--- config.mk ---
export PLATFORM = ihp-sg13g2
export DESIGN_NAME = core_debug_cmd_bridge_flat
export DESIGN_NICKNAME = d
export VERILOG_FILES = /design/src/rtl/core_debug_cmd_bridge_pkg.sv /design/src/rtl/core_debug_cmd_bridge_if.sv /design/src/rtl/core_debug_cmd_bridge_timeout.sv /design/src/rtl/core_debug_cmd_bridge.sv /design/src/flat_wrapper.sv
export SDC_FILE = /design/constraint.sdc
export NUM_CORES = 1
export LEC_CHECK = 0
export CORE_MARGIN = 35
export CORE_UTILIZATION = 65
export CTS_CLUSTER_DIAMETER = 100
export DETAILED_ROUTE_END_ITERATION = 7
export DONT_BUFFER_PORTS = 1
export GPL_TIMING_DRIVEN = 0
export PLACE_DENSITY = 0.85
export SYNTH_ARGS = -nofsm -noshare
export SYNTH_HDL_FRONTEND = slang
export SYNTH_SLANG_ARGS = --single-unit
export TNS_END_PERCENT = 5
--- constraint.sdc ---
create_clock -name iCLOCK -period 2.7 [get_ports iCLOCK]
set_input_delay 0.405 -clock iCLOCK [delete_from_list [all_inputs] [get_ports iCLOCK]]
set_output_delay 0.405 -clock iCLOCK [all_outputs]
set_load 0.02 [all_outputs]
--- src/rtl/core_debug_cmd_bridge_pkg.sv ---
// Shared definitions for the host-to-debug-core command bridge: state encoding,
// packet header marker, response status codes and the debug core's command set.
package core_debug_cmd_bridge_pkg;

    typedef enum logic [2:0] {
        IDLE,
        RX_TGT,
        RX_DATA,
        ISSUE,
        WAIT_RESP,
        TX
    } bridgeStateT;

    localparam logic [3:0] HDR_MARKER     = 4'hA;

    localparam logic [7:0] STATUS_OK      = 8'h00;
    localparam logic [7:0] STATUS_ERROR   = 8'h01;
    localparam logic [7:0] STATUS_TIMEOUT = 8'h02;

    localparam logic [3:0] CMD_READ       = 4'h0;
    localparam logic [3:0] CMD_WRITE      = 4'h8;
    localparam logic [3:0] CMD_CONTROL    = 4'hF;

    localparam logic [1:0] RX_LAST_BYTE   = 2'd3;
    localparam logic [2:0] TX_LAST_BYTE   = 3'd4;

    // Only these commands are forwarded; anything else is answered locally with an error.
    function automatic logic isIssuedCmd(input logic [3:0] cmd);
        return (cmd == CMD_READ) || (cmd == CMD_WRITE) || (cmd == CMD_CONTROL);
    endfunction

endpackage

--- src/rtl/core_debug_cmd_bridge_if.sv ---
// Bundle of the host byte streams and the debug-core command/response port.
// master = bridge side, slave = host/debug-core side.
interface core_debug_cmd_bridge_if;

    logic        iRX_VALID;
    logic [7:0]  iRX_DATA;
    logic        oRX_BUSY;
    logic        oTX_VALID;
    logic [7:0]  oTX_DATA;
    logic        iTX_BUSY;
    logic        oCMD_REQ;
    logic        iCMD_BUSY;
    logic [3:0]  oCMD_COMMAND;
    logic [7:0]  oCMD_TARGET;
    logic [31:0] oCMD_DATA;
    logic        iRESP_VALID;
    logic        iRESP_ERROR;
    logic [31:0] iRESP_DATA;

    modport master (
        input  iRX_VALID, iRX_DATA, iTX_BUSY, iCMD_BUSY, iRESP_VALID, iRESP_ERROR, iRESP_DATA,
        output oRX_BUSY, oTX_VALID, oTX_DATA, oCMD_REQ, oCMD_COMMAND, oCMD_TARGET, oCMD_DATA
    );

    modport slave (
        output iRX_VALID, iRX_DATA, iTX_BUSY, iCMD_BUSY, iRESP_VALID, iRESP_ERROR, iRESP_DATA,
        input  oRX_BUSY, oTX_VALID, oTX_DATA, oCMD_REQ, oCMD_COMMAND, oCMD_TARGET, oCMD_DATA
    );

endinterface

--- src/rtl/core_debug_cmd_bridge_timeout.sv ---
// Response-wait watchdog for the command bridge; exists only when
// PROCESSOR_DEBUG_CMD_TIMEOUT_EN is defined.
`ifdef PROCESSOR_DEBUG_CMD_TIMEOUT_EN
module core_debug_cmd_bridge_timeout #(
    parameter int P_TIMEOUT_CYCLES = 1024
) (
    input  logic iCLOCK,
    input  logic inRESET,
    input  logic iClear,
    input  logic iCount,
    output logic oExpired
);

    localparam int CW = $clog2(P_TIMEOUT_CYCLES + 1);
    localparam logic [CW-1:0] LAST_CYCLE = CW'(P_TIMEOUT_CYCLES - 1);

    logic [CW-1:0] waitCount;

    // Counts completed wait cycles; holds at the limit so it can never wrap.
    always_ff @(posedge iCLOCK or negedge inRESET) begin
        if (!inRESET) begin
            waitCount <= '0;
        end else if (iClear) begin
            waitCount <= '0;
        end else if (iCount && (waitCount != LAST_CYCLE)) begin
            waitCount <= waitCount + 1'b1;
        end
    end

    assign oExpired = iCount && (waitCount == LAST_CYCLE);

endmodule
`endif

--- src/rtl/core_debug_cmd_bridge.sv ---
// Host byte-stream to debug-core command bridge: parses A<cmd> tgt d0..d3 packets,
// issues the command, returns status + 32-bit data. Optional wait timeout: PROCESSOR_DEBUG_CMD_TIMEOUT_EN.
module core_debug_cmd_bridge
    import core_debug_cmd_bridge_pkg::*;
#(
    parameter int P_TIMEOUT_CYCLES = 1024
) (
    input  logic iCLOCK,
    input  logic inRESET,
    core_debug_cmd_bridge_if.master bus
);

    bridgeStateT state;
    bridgeStateT stateNext;

    logic [3:0]  command;
    logic [7:0]  target;
    logic [31:0] cmdData;
    logic [7:0]  status;
    logic [31:0] respData;
    logic [1:0]  rxCount;
    logic [2:0]  txCount;

    logic        rxBusy;
    logic        txValid;
    logic        cmdReq;
    logic [7:0]  txByte;
    logic        rxFire;
    logic        txFire;
    logic        cmdAccept;

`ifdef PROCESSOR_DEBUG_CMD_TIMEOUT_EN
    logic timeoutHit;

    core_debug_cmd_bridge_timeout #(
        .P_TIMEOUT_CYCLES(P_TIMEOUT_CYCLES)
    ) uTimeout (
        .iCLOCK  (iCLOCK),
        .inRESET (inRESET),
        .iClear  (cmdAccept),
        .iCount  (state == WAIT_RESP),
        .oExpired(timeoutHit)
    );
`endif

    assign rxFire    = bus.iRX_VALID && !rxBusy;
    assign txFire    = txValid && !bus.iTX_BUSY;
    assign cmdAccept = cmdReq && !bus.iCMD_BUSY;

    always_ff @(posedge iCLOCK or negedge inRESET) begin
        if (!inRESET) begin
            state <= IDLE;
        end else begin
            state <= stateNext;
        end
    end

    // Non-header bytes in IDLE are dropped so the host can resync on the next 0xA? byte.
    always_comb begin
        stateNext = state;
        case (state)
            IDLE:      if (rxFire && (bus.iRX_DATA[7:4] == HDR_MARKER)) stateNext = RX_TGT;
            RX_TGT:    if (rxFire) stateNext = RX_DATA;
            RX_DATA:   if (rxFire && (rxCount == RX_LAST_BYTE))
                           stateNext = isIssuedCmd(command) ? ISSUE : TX;
            ISSUE:     if (cmdAccept) stateNext = WAIT_RESP;
            WAIT_RESP: begin
                if (bus.iRESP_VALID) begin
                    stateNext = TX;
                end
`ifdef PROCESSOR_DEBUG_CMD_TIMEOUT_EN
                else if (timeoutHit) begin
                    stateNext = TX;
                end
`endif
            end
            TX:        if (txFire && (txCount == TX_LAST_BYTE)) stateNext = IDLE;
            default:   stateNext = IDLE;
        endcase
    end

    always_comb begin
        rxBusy  = 1'b1;
        txValid = 1'b0;
        cmdReq  = 1'b0;
        txByte  = 8'h00;
        case (state)
            IDLE, RX_TGT, RX_DATA: rxBusy = 1'b0;
            ISSUE:                 cmdReq = 1'b1;
            TX: begin
                txValid = 1'b1;
                case (txCount)
                    3'd0:    txByte = status;
                    3'd1:    txByte = respData[7:0];
                    3'd2:    txByte = respData[15:8];
                    3'd3:    txByte = respData[23:16];
                    3'd4:    txByte = respData[31:24];
                    default: txByte = 8'h00;
                endcase
            end
            default: ;
        endcase
    end

    // Command fields change only while receiving, so they stay stable through ISSUE..TX.
    always_ff @(posedge iCLOCK or negedge inRESET) begin
        if (!inRESET) begin
            command  <= '0;
            target   <= '0;
            cmdData  <= '0;
            status   <= '0;
            respData <= '0;
            rxCount  <= '0;
            txCount  <= '0;
        end else begin
            case (state)
                IDLE: begin
                    if (rxFire && (bus.iRX_DATA[7:4] == HDR_MARKER)) begin
                        command <= bus.iRX_DATA[3:0];
                    end
                end
                RX_TGT: begin
                    if (rxFire) begin
                        target  <= bus.iRX_DATA;
                        rxCount <= '0;
                    end
                end
                RX_DATA: begin
                    if (rxFire) begin
                        cmdData[{rxCount, 3'b000} +: 8] <= bus.iRX_DATA;
                        rxCount <= rxCount + 2'd1;
                        if ((rxCount == RX_LAST_BYTE) && !isIssuedCmd(command)) begin
                            status   <= STATUS_ERROR;
                            respData <= '0;
                            txCount  <= '0;
                        end
                    end
                end
                WAIT_RESP: begin
                    if (bus.iRESP_VALID) begin
                        status   <= bus.iRESP_ERROR ? STATUS_ERROR : STATUS_OK;
                        respData <= bus.iRESP_DATA;
                        txCount  <= '0;
                    end
`ifdef PROCESSOR_DEBUG_CMD_TIMEOUT_EN
                    else if (timeoutHit) begin
                        status   <= STATUS_TIMEOUT;
                        respData <= '0;
                        txCount  <= '0;
                    end
`endif
                end
                TX: begin
                    if (txFire) begin
                        txCount <= (txCount == TX_LAST_BYTE) ? 3'd0 : txCount + 3'd1;
                    end
                end
                default: ;
            endcase
        end
    end

    assign bus.oRX_BUSY     = rxBusy;
    assign bus.oTX_VALID    = txValid;
    assign bus.oTX_DATA     = txByte;
    assign bus.oCMD_REQ     = cmdReq;
    assign bus.oCMD_COMMAND = command;
    assign bus.oCMD_TARGET  = target;
    assign bus.oCMD_DATA    = cmdData;

endmodule
--- src/flat_wrapper.sv ---
// flat-port wrapper written by rule: the top's interface ports become plain ports
module core_debug_cmd_bridge_flat import core_debug_cmd_bridge_pkg::*;
#(
    parameter int P_TIMEOUT_CYCLES = 1024
)
  (iCLOCK, inRESET, bus_iRX_VALID, bus_iRX_DATA, bus_iTX_BUSY, bus_iCMD_BUSY, bus_iRESP_VALID, bus_iRESP_ERROR, bus_iRESP_DATA, bus_oRX_BUSY, bus_oTX_VALID, bus_oTX_DATA, bus_oCMD_REQ, bus_oCMD_COMMAND, bus_oCMD_TARGET, bus_oCMD_DATA);
  core_debug_cmd_bridge_if bus_i ();
  input  logic iCLOCK;
  input  logic inRESET;
  input wire logic [$bits(bus_i.iRX_VALID)-1:0] bus_iRX_VALID;
  input wire logic [$bits(bus_i.iRX_DATA)-1:0] bus_iRX_DATA;
  input wire logic [$bits(bus_i.iTX_BUSY)-1:0] bus_iTX_BUSY;
  input wire logic [$bits(bus_i.iCMD_BUSY)-1:0] bus_iCMD_BUSY;
  input wire logic [$bits(bus_i.iRESP_VALID)-1:0] bus_iRESP_VALID;
  input wire logic [$bits(bus_i.iRESP_ERROR)-1:0] bus_iRESP_ERROR;
  input wire logic [$bits(bus_i.iRESP_DATA)-1:0] bus_iRESP_DATA;
  output wire logic [$bits(bus_i.oRX_BUSY)-1:0] bus_oRX_BUSY;
  output wire logic [$bits(bus_i.oTX_VALID)-1:0] bus_oTX_VALID;
  output wire logic [$bits(bus_i.oTX_DATA)-1:0] bus_oTX_DATA;
  output wire logic [$bits(bus_i.oCMD_REQ)-1:0] bus_oCMD_REQ;
  output wire logic [$bits(bus_i.oCMD_COMMAND)-1:0] bus_oCMD_COMMAND;
  output wire logic [$bits(bus_i.oCMD_TARGET)-1:0] bus_oCMD_TARGET;
  output wire logic [$bits(bus_i.oCMD_DATA)-1:0] bus_oCMD_DATA;
  assign bus_i.iRX_VALID = bus_iRX_VALID;
  assign bus_i.iRX_DATA = bus_iRX_DATA;
  assign bus_i.iTX_BUSY = bus_iTX_BUSY;
  assign bus_i.iCMD_BUSY = bus_iCMD_BUSY;
  assign bus_i.iRESP_VALID = bus_iRESP_VALID;
  assign bus_i.iRESP_ERROR = bus_iRESP_ERROR;
  assign bus_i.iRESP_DATA = bus_iRESP_DATA;
  assign bus_oRX_BUSY = bus_i.oRX_BUSY;
  assign bus_oTX_VALID = bus_i.oTX_VALID;
  assign bus_oTX_DATA = bus_i.oTX_DATA;
  assign bus_oCMD_REQ = bus_i.oCMD_REQ;
  assign bus_oCMD_COMMAND = bus_i.oCMD_COMMAND;
  assign bus_oCMD_TARGET = bus_i.oCMD_TARGET;
  assign bus_oCMD_DATA = bus_i.oCMD_DATA;
  core_debug_cmd_bridge #(.P_TIMEOUT_CYCLES(P_TIMEOUT_CYCLES)) u_core (.iCLOCK(iCLOCK), .inRESET(inRESET), .bus(bus_i));
endmodule
==> results of run 1 <==
## cell families after synthesis
kind of cell | count (synthesis) | share of synthesized area (%)
AO/OA/AOI/OAI | 75 | 11.10
multiplexers | 52 | 13.58
buffers and inverters | 59 | 5.721
AND/OR/NAND/NOR | 74 | 9.639
flip-flops | 85 | 59.95
## flip-flops by register name, summed over array words and instances, names as in the netlist
| register | count |
|---|---|
| u_core.bus.oCMD_DATA | 32 |
| u_core.respData | 32 |
| u_core.bus.oCMD_TARGET | 8 |
| u_core.bus.oCMD_COMMAND | 4 |
| u_core.state | 3 |
| u_core.txCount | 3 |
| u_core.rxCount | 2 |
| u_core.status | 1 |
## per-layer routing
metal / vias to the layer above / track usage [%] / share of wire [%]
Metal1: 1356 / - / -
Metal2: 1249 / 16.32 / 53
Metal3: 82 / 10.34 / 44
Metal4: 0 / 0.2288 / 3.1
Metal5: - / 0 / 0
## synthesized netlist by cell type, types with 3 or more instances
library cell	count	area [sq um]
a21oi_1	15	136.1
a22oi_1	44	477.3
and2_1	5	45.36
and4_1	3	43.55
buf_1	15	108.9
dfrbpq_1	85	4164
inv_1	40	217.7
mux2_1	52	943.5
nand2_1	10	72.58
nand3_1	4	36.29
nor2_1	22	159.7
nor2b_1	8	72.58
nor3_1	4	36.29
nor4_1	4	43.55
o21ai_1	13	117.9
or2_1	3	27.22
## power by group through the flow
stage / clock [mW] / combinational, mW / sequential, mW
detailed placement: 0 / 0.828 / 2.99
CTS: 0.788 / 0.828 / 2.99
floorplan: 0 / 0.658 / 2.85
global placement: 0 / 0.751 / 2.98
finish: 0.778 / 0.831 / 2.96
global route: 0.831 / 0.914 / 3.03
## area by class of cell
cell class	count	area (sq um)	area share, %
clock buffer	17	391.9	5.220
buffer	18	172.4	2.296
inverter	41	225.0	2.997
sequential	85	4164	55.46
timing repair buffer	15	108.9	1.450
multi-input combinational	201	2386	31.78
clock inverter	11	59.88	0.7975
## per-stage QoR
stage	hold WS (ns)	power, mW
floorplan	0.2691	3.504
global placement	0.2799	3.735
detailed placement	0.2843	3.819
CTS	0.1859	4.603
global route	0.1680	4.775
finish	0.1797	4.573
## worst max path at each step
stage,startpoint,cells past startpoint,slack (ns),end
after global placement,bus_iRX_DATA[6],4,1.22,u_core.bus.oCMD_COMMAND[2]
after floorplan,u_core.txCount[0],4,1.43,bus_oTX_DATA[0]
final,u_core.state[2],6,0.79,bus_oTX_DATA[7]
after global routing,u_core.state[2],6,0.64,bus_oTX_DATA[0]
after CTS,u_core.state[2],6,0.77,bus_oTX_DATA[0]
after detailed placement,u_core.state[2],6,1.13,bus_oTX_DATA[0]
==> results.sh, run 1 <==
export IMPL_path_cells="buf_16, buf_1, nand3b_1, buf_1, buf_1, nor2_1"
export IMPL_nWellTaps=0
export IMPL_p_seq_share_pct=64.8
export IMPL_ys_warn_count=1
export IMPL_worst_slack_ns=0.7875
export IMPL_cts_resized=0
export IMPL_insertion_delay_ns=0.33
export IMPL_start_util_pct=68.50
export IMPL_mostFrequentLayoutCell="dfrbpq_1"
export IMPL_crit_fanout=8
export IMPL_hold_viol_final=0
export IMPL_wl_metal4_um=467
export IMPL_num_rows=26
export IMPL_boundaryPins=102
export IMPL_cap_violations=0
export IMPL_clock_skew_ns=0.003567
export IMPL_netlist_area_sq_mm=0.006947
export IMPL_relSlewSlack_pct=80.47
export IMPL_internal_power_mw=3.395
export IMPL_status="finished with violations"
export IMPL_post_route_util_pct=74.02
export IMPL_drtAntennaViolNets=0
export IMPL_reg2reg_depth=10
export IMPL_grt_first_pass_wirelength_um=21530
export IMPL_grt_pass1_vias=2663
export IMPL_vias_per_cell=6.925
export IMPL_worst_ep_required_time_ns=2.30
export IMPL_cpLargestDelayFamily="buffers and inverters"
export IMPL_dp_slack_ns=1.131
export IMPL_clk_pin_slew_ns=0.03
export IMPL_min_period_ns=1.912
export IMPL_dpl_hpwl_um=11790
export IMPL_drtIter0Drc=165
export IMPL_violations="fanout limit"
export IMPL_worstReg2RegEnd="u_core.respData[26]"
export IMPL_antenna_found_initial=0
export IMPL_grt_usage_pct=6.562
export IMPL_switching_share_pct=25.76
export IMPL_cp_end_kind="primary output"
export IMPL_wl_per_cell_um=38.38
export IMPL_dr_pass1_iters=4
export IMPL_power_density_mw_per_mm2=609.1
export IMPL_r2r_setup_slack_ns=1.13
export IMPL_place_area_sq_mm=0.007056
export IMPL_ys_ff_latch=85
export IMPL_vias=2687
export IMPL_grt_max_degree=86
export IMPL_cp_data_arrival_time_ns=1.51
export IMPL_critPathKind="register to primary output"
export IMPL_nFillCells=386
export IMPL_comb_power_share_pct=18.2
export IMPL_drv_fanout=1
export IMPL_place_gp_congestion=0.5646
export IMPL_cts_hold_buffers=0
export IMPL_max_stage_delay_ns=0.26
export IMPL_synthesis_nets=392
export IMPL_htree_num_levels=4
export IMPL_clockBufferDepth=2
export IMPL_period_share_pct=70.83
export IMPL_fmax_mhz=522.9
export IMPL_clockRootBuffer="buf_4"
export IMPL_wl_metal2_um=7832
export IMPL_cp_start_kind="register"
export IMPL_p_sw_mw=1.178
export IMPL_peakVddDrop_mv=5.746
export IMPL_ys_types=30
export IMPL_drive_gt1_share_pct=6.443
export IMPL_numPortBuffers=0
export IMPL_antenna_cells=0
export IMPL_synth_main_ff_cell="dfrbpq_1"
export IMPL_hp_class="input port to asynchronous set/reset pin"
export IMPL_cts_sinks=85
export IMPL_syn_to_final_growth_pct=8.070
export IMPL_cp_common_cell="buf_1"
export IMPL_setup_violations=0
export IMPL_worstMarginPinSlew_ns=0.4896
export IMPL_drc=0
export IMPL_stdcell_area_sq_mm=0.007508
export IMPL_grt_overflow=0
export IMPL_r2r_start="u_core.state[2]"
export IMPL_layout_common_cells="dfrbpq_1 (85), mux2_1 (52), inv_1 (51)"
export IMPL_p_leak_nw=220.5
export IMPL_slew_violations=0
export IMPL_die_area_sq_mm=0.03006
export IMPL_fin_setup_tns_ns=0
export IMPL_worst_path_buf_inv=4
export IMPL_cts_setup_buffers=0
export IMPL_coreArea_sq_mm=0.01014
export IMPL_die_x_um=173.4
export IMPL_die_h_um=173.4
export IMPL_nNetsFinal=426
export IMPL_finalWirelength_um=14890
export IMPL_crit_path_top_delay_cell="nor2_1"
export IMPL_cts_tree="built"
export IMPL_layout_cells_non_filler=388
export IMPL_cts_made_buffers=17
export IMPL_dpl_cell_count=360
export IMPL_synth_seq_area_share_pct=59.95
export IMPL_dr_wl_metal3_um=6593
export IMPL_rsz0062_at_grt="no"
export IMPL_pwr_share_clk_pct=17.0
export IMPL_synth_avg_cell_area_sq_um=20.14
export IMPL_postSynthCellCount=345
(Power assumes the default switching activity.)
==> run 2: changes to the inputs <==
--- a/config.mk
+++ b/config.mk
@@ -6,12 +6,12 @@
 export NUM_CORES = 1
 export LEC_CHECK = 0
 export CORE_MARGIN = 35
-export CORE_UTILIZATION = 65
+export CORE_UTILIZATION = 55
 export CTS_CLUSTER_DIAMETER = 100
 export DETAILED_ROUTE_END_ITERATION = 7
 export DONT_BUFFER_PORTS = 1
 export GPL_TIMING_DRIVEN = 0
-export PLACE_DENSITY = 0.85
+export PLACE_DENSITY = 0.76
 export SYNTH_ARGS = -nofsm -noshare
 export SYNTH_HDL_FRONTEND = slang
 export SYNTH_SLANG_ARGS = --single-unit
==> constraint.sdc (replaced) <==
create_clock -name iCLOCK -period 1.7 [get_ports iCLOCK]
set_input_delay 0.255 -clock iCLOCK [delete_from_list [all_inputs] [get_ports iCLOCK]]
set_output_delay 0.255 -clock iCLOCK [all_outputs]
set_load 0.02 [all_outputs]
==> run 2 against run 1 <==
Critical endpoint is now bus_oTX_DATA[3]. Largest cell class unchanged. Critical path type unchanged. Sequential share of layout area shrank 0.32 points. Total power increased by 60%. Non-clock buffer count unchanged. The flow still finishes with violations (fanout limit). Cell area rose by 0.63%.
==> results.sh, run 2 (synthesis results as in run 1) <==
export IMPL_coreArea_sq_mm=0.01189
export IMPL_path_cells="buf_1, buf_1, mux2_1, a21oi_1, nor2_2"
export IMPL_start_util_pct=58.44
export IMPL_fin_hold_ws_ns=0.02527
export IMPL_peakVddDrop_mv=6.428
export IMPL_gr_usage_metal2_pct=14.56
export IMPL_status="finished with violations"
export IMPL_crit_path_top_delay_cell="dfrbpq_1"
export IMPL_antenna_cells=0
export IMPL_cts_tree="built"
export IMPL_stdcell_area_sq_mm=0.007555
export IMPL_dpl_hpwl_um=11910
export IMPL_grtUsagemetal4_pct=0
export IMPL_cp_data_arrival_time_ns=1.35
export IMPL_numPortBuffers=0
export IMPL_worstMarginPinSlew_ns=0.5280
export IMPL_nWellTaps=0
export IMPL_clockRootBuffer="buf_4"
export IMPL_hp_class="input port to asynchronous set/reset pin"
export IMPL_worst_ep_required_time_ns=1.44
export IMPL_grtUsagemetal3_pct=10.28
export IMPL_post_route_util_pct=63.55
export IMPL_crit_path_end="bus_oTX_DATA[3]"
export IMPL_drtAntennaViolNets=0
export IMPL_violations="fanout limit"
export IMPL_clk_pin_slew_ns=0.03
export IMPL_period_share_pct=94.30
export IMPL_slew_violations=0
export IMPL_min_period_ns=1.603
export IMPL_power_density_mw_per_mm2=966.7
export IMPL_wl_per_cell_um=39.28
export IMPL_grt_usage_pct=6.107
export IMPL_mostFrequentLayoutCell="dfrbpq_1"
export IMPL_max_stage_delay_ns=0.23
export IMPL_busiest_layer="Metal2"
export IMPL_cts_sinks=85
export IMPL_hold_viol_final=0
export IMPL_p_leak_nw=321.7
export IMPL_rsz0062_at_grt="no"
export IMPL_boundaryPins=102
export IMPL_nNetsFinal=426
export IMPL_dr_pass1_iters=4
export IMPL_insertion_delay_ns=0.34
export IMPL_drc=0
export IMPL_critPathKind="register to primary output"
export IMPL_cap_violations=0
export IMPL_path_depth=5
export IMPL_finalWirelength_um=15240
export IMPL_power_mw=7.304
export IMPL_crit_start="u_core.txCount[1]"
export IMPL_r2r_setup_slack_ns=0.20
export IMPL_cts_hold_buffers=0
export IMPL_die_x_um=182.4
export IMPL_r2r_start="u_core.state[2]"
export IMPL_drive_gt1_share_pct=9.794
export IMPL_cp_end_kind="primary output"
export IMPL_cts_setup_buffers=0
export IMPL_grt_max_degree=86
export IMPL_worstReg2RegEnd="u_core.respData[26]"
export IMPL_cp_start_kind="register"
export IMPL_clockBufferDepth=2
export IMPL_vias=2701
export IMPL_cts_made_buffers=17
export IMPL_die_h_um=182.4
export IMPL_cpLargestDelayFamily="buffers and inverters"
export IMPL_layout_common_cells="dfrbpq_1 (84), mux2_1 (52), inv_1 (51)"
export IMPL_drtIter0Drc=171
export IMPL_htree_num_levels=4
export IMPL_grt_pass1_vias=2781
export IMPL_relSlewSlack_pct=78.94
export IMPL_grt_overflow=0
export IMPL_cp_common_cell="buf_1"
export IMPL_syn_to_final_growth_pct=8.749
export IMPL_setup_violations=0
export IMPL_crit_fanout=8
export IMPL_drv_fanout=1
export IMPL_place_gp_congestion=0.5486
export IMPL_place_area_sq_mm=0.007056
export IMPL_grt_first_pass_wirelength_um=22250
export IMPL_reg2reg_depth=10
export IMPL_fmax_mhz=623.8
export IMPL_num_rows=28
export IMPL_antenna_found_initial=0
export IMPL_worst_path_buf_inv=2
export IMPL_clock_skew_ns=0.002635
export IMPL_vias_per_cell=6.961
export IMPL_die_area_sq_mm=0.03327
-- run 2: cell count changes in the layout (fill, tap and decap cells not counted), moves of 2 or more --
cell     previous run  this run
nor2b_1             8         6
nor2b_2             1         3
buf_2               2         4
nor2_1             22        16
buf_1              30        27
nor2_2              1         7
-- run 2: repair_timing --
item                       in CTS  in global routing
hold endpoints to repair        0                  0
pin swaps                       0                  3
setup endpoints to repair       7                  8
gates resized for setup         2                 12
-- run 2: layout make-up --
type	count	area, sq um
flip-flops and latches	85	4166
repair buffers	15	119.8
plain buffers	18	172.4
inverters	41	225.0
clock buffers	17	391.9
multi-input cells	201	2420
fillers	544	4333
clock inverters	11	59.88
-- run 2: worst min path at each step --
| stage | from | to | slack (ns) | cells after the start |
|---|---|---|---|---|
| after CTS | bus_iRESP_DATA[23] | u_core.respData[23] | 0.03 | 2 |
| after global routing | bus_iRX_DATA[4] | u_core.bus.oCMD_DATA[12] | 0.01 | 1 |
| after detailed placement | u_core.status[0] | u_core.status[0] | 0.29 | 2 |
| after floorplan | u_core.status[0] | u_core.status[0] | 0.27 | 2 |
| final | inRESET | u_core.bus.oCMD_DATA[5] | 0.03 | 0 |
| after global placement | u_core.status[0] | u_core.status[0] | 0.28 | 2 |
-- run 2: layer usage --
| metal | up-vias | wire [um] |
|---|---|---|
| Metal2 | 1293 | 7710 |
| Metal4 | 0 | 240 |
| Metal5 | - | 0 |
| Metal3 | 54 | 7288 |
| Metal1 | 1354 | - |
-- run 2: stage by stage --
stage / TNS (ns) / instances / setup WS (ns)
final: 0 / 388 / 0.09686
after global routing: 0 / 388 / 0.01200
after CTS: -0.3536 / 388 / -0.06090
after detailed placement: 0 / 360 / 0.1808
after global placement: 0 / 345 / 0.3579
after floorplan: 0 / 345 / 0.5444
-- run 2: where the power goes --
group / internal, mW / switching, mW
Clock: 0.729 / 0.516
Combinational: 0.683 / 0.658
Sequential: 3.99 / 0.725
Total: 5.40 / 1.90
==> run 3: changes to the inputs <==
--- a/config.mk
+++ b/config.mk
@@ -11,7 +11,7 @@
 export DETAILED_ROUTE_END_ITERATION = 7
 export DONT_BUFFER_PORTS = 1
 export GPL_TIMING_DRIVEN = 0
-export PLACE_DENSITY = 0.76
+export PLACE_DENSITY = 0.85
 export SYNTH_ARGS = -nofsm -noshare
 export SYNTH_HDL_FRONTEND = slang
 export SYNTH_SLANG_ARGS = --single-unit
==> run 3 against run 2 <==
The flow still finishes with violations (fanout limit). Critical path type unchanged. Critical endpoint is now bus_oTX_DATA[7]. Worst hold slack lost 0.0018 ns. Clock power is essentially flat. Maximum frequency grew 0.48%. First-iteration DRC count grew 2.9%. Sequential cell count is the same. Critical path depth grew 1. Non-clock buffer count grew 1. Clock skew grew 0.00073 ns. Cell area grew 0.12%. Worst setup slack gained 0.0076 ns. Final cell count grew 0.26%. Combinational power is essentially flat.
==> results.sh, run 3 (synthesis results as in run 1) <==
export IMPL_drv_fanout=1
export IMPL_path_depth=6
export IMPL_fmax_mhz=626.7
export IMPL_mostFrequentLayoutCell="dfrbpq_1"
export IMPL_wl_metal4_um=264
export IMPL_antenna_cells=0
export IMPL_dr_max_layer_used="Metal4"
export IMPL_numPortBuffers=0
export IMPL_wl_per_cell_um=39.03
export IMPL_drive_gt1_share_pct=10.03
export IMPL_htree_num_levels=4
export IMPL_start_util_pct=58.44
export IMPL_boundaryPins=102
export IMPL_nNetsFinal=427
export IMPL_max_stage_delay_ns=0.22
export IMPL_crit_start="u_core.state[2]"
export IMPL_rsz0062_at_grt="yes"
export IMPL_insertion_delay_ns=0.34
export IMPL_p_leak_nw=321.9
export IMPL_period_share_pct=93.86
export IMPL_drtAntennaViolNets=0
export IMPL_grt_usage_pct=6.096
export IMPL_cp_start_kind="register"
export IMPL_crit_path_top_delay_cell="dfrbpq_1"
export IMPL_hp_class="input port to asynchronous set/reset pin"
export IMPL_die_area_sq_mm=0.03327
export IMPL_vias=2685
export IMPL_worstMarginPinSlew_ns=0.4723
export IMPL_status="finished with violations"
export IMPL_worst_ep_required_time_ns=1.44
export IMPL_cpLargestDelayFamily="buffers and inverters"
export IMPL_min_period_ns=1.596
export IMPL_die_h_um=182.4
export IMPL_critPathKind="register to primary output"
export IMPL_grt_overflow=0
export IMPL_die_x_um=182.4
export IMPL_antenna_found_initial=0
export IMPL_dr_wl_metal3_um=7270
export IMPL_cts_hold_buffers=0
export IMPL_grt_pass1_vias=2711
export IMPL_clockRootBuffer="buf_4"
export IMPL_slew_violations=0
export IMPL_relSlewSlack_pct=81.16
export IMPL_cp_data_arrival_time_ns=1.34
export IMPL_cts_sinks=85
export IMPL_grt_first_pass_wirelength_um=21990
export IMPL_cts_tree="built"
export IMPL_finalWirelength_um=15180
export IMPL_cts_made_buffers=17
export IMPL_dpl_hpwl_um=12140
export IMPL_layout_common_cells="dfrbpq_1 (85), mux2_1 (52), inv_1 (51)"
export IMPL_grt_max_degree=86
export IMPL_cap_violations=0
export IMPL_crit_fanout=8
export IMPL_reg2reg_depth=10
export IMPL_coreArea_sq_mm=0.01189
export IMPL_violations="fanout limit"
export IMPL_fin_hold_ws_ns=0.02349
export IMPL_worstReg2RegEnd="u_core.respData[17]"
export IMPL_num_rows=28
export IMPL_power_density_mw_per_mm2=966.5
export IMPL_nWellTaps=0
export IMPL_nFillCells=535
export IMPL_clk_pin_slew_ns=0.04
export IMPL_drc=0
export IMPL_syn_to_final_growth_pct=8.880
export IMPL_place_gp_congestion=0.5524
export IMPL_r2r_start="u_core.state[2]"
export IMPL_crit_path_end="bus_oTX_DATA[7]"
export IMPL_vias_per_cell=6.902
export IMPL_drtIter0Drc=176
export IMPL_cp_end_kind="primary output"
export IMPL_clockBufferDepth=2
export IMPL_worst_path_buf_inv=4
export IMPL_hold_viol_final=0
export IMPL_path_cells="buf_16, buf_2, nand3b_1, buf_1, buf_4, nor2_2"
export IMPL_wl_metal2_um=7648
export IMPL_regArea_sq_mm=0.004164
export IMPL_r2r_setup_slack_ns=0.20
export IMPL_dr_pass1_iters=4
export IMPL_clock_skew_ns=0.003361
export IMPL_setup_violations=0
export IMPL_power_mw=7.311
export IMPL_multi_input_area_sq_mm=0.002420
export IMPL_peakVddDrop_mv=6.506
## run 3: power by group
part	switching, mW	internal [mW]	total [mW]
Clock	0.513	0.729	1.24
Sequential	0.725	3.99	4.72
Combinational	0.666	0.686	1.35
## run 3: per-stage QoR
step	setup WS, ns	cell area [sq um]	TNS (ns)	instances	util, %
after floorplan	0.5444	6947	0	345	-
after CTS	0.0003005	7541	0	388	63.43
final	0.1045	7564	0	389	63.63
after global placement	0.3137	6947	0	345	58.44
after detailed placement	0.1599	7056	0	360	59.36
after global routing	-0.008685	7564	-0.008685	389	63.63
## run 3: worst min path at each step
stage                      start                        to  slack (ns)  depth (start not counted)
2_1_floorplan   u_core.status[0]          u_core.status[0]        0.27                          2
3_3_place_gp    u_core.status[0]          u_core.status[0]        0.28                          2
3_5_place_dp    u_core.status[0]          u_core.status[0]        0.29                          2
4_1_cts        bus_iRESP_DATA[4]        u_core.respData[4]        0.03                          2
5_1_grt          bus_iRX_DATA[4]  u_core.bus.oCMD_DATA[20]        0.01                          1
6_report                 inRESET   u_core.bus.oCMD_DATA[5]        0.02                          0
## run 3: routing by layer
metal / GRT usage (%) / vias to the layer above
Metal1: - / 1360
Metal2: 14.40 / 1267
Metal3: 10.37 / 58
Metal4: 0 / 0
Metal5: 0 / -
## run 3: timing repair
item | CTS | global route
setup buffers | 0 | 1
gates resized for setup | 9 | 6
pin swaps | 0 | 3
endpoints found under the setup margin | 7 | 12
## run 3: layout make-up
cell class,count,share of cell area (%)
sequential,85,55.05
multi-input combinational,201,32.00
clock buffer,17,5.181
inverter,41,2.974
buffer,18,2.279
timing repair buffer,16,1.727
clock inverter,11,0.7916
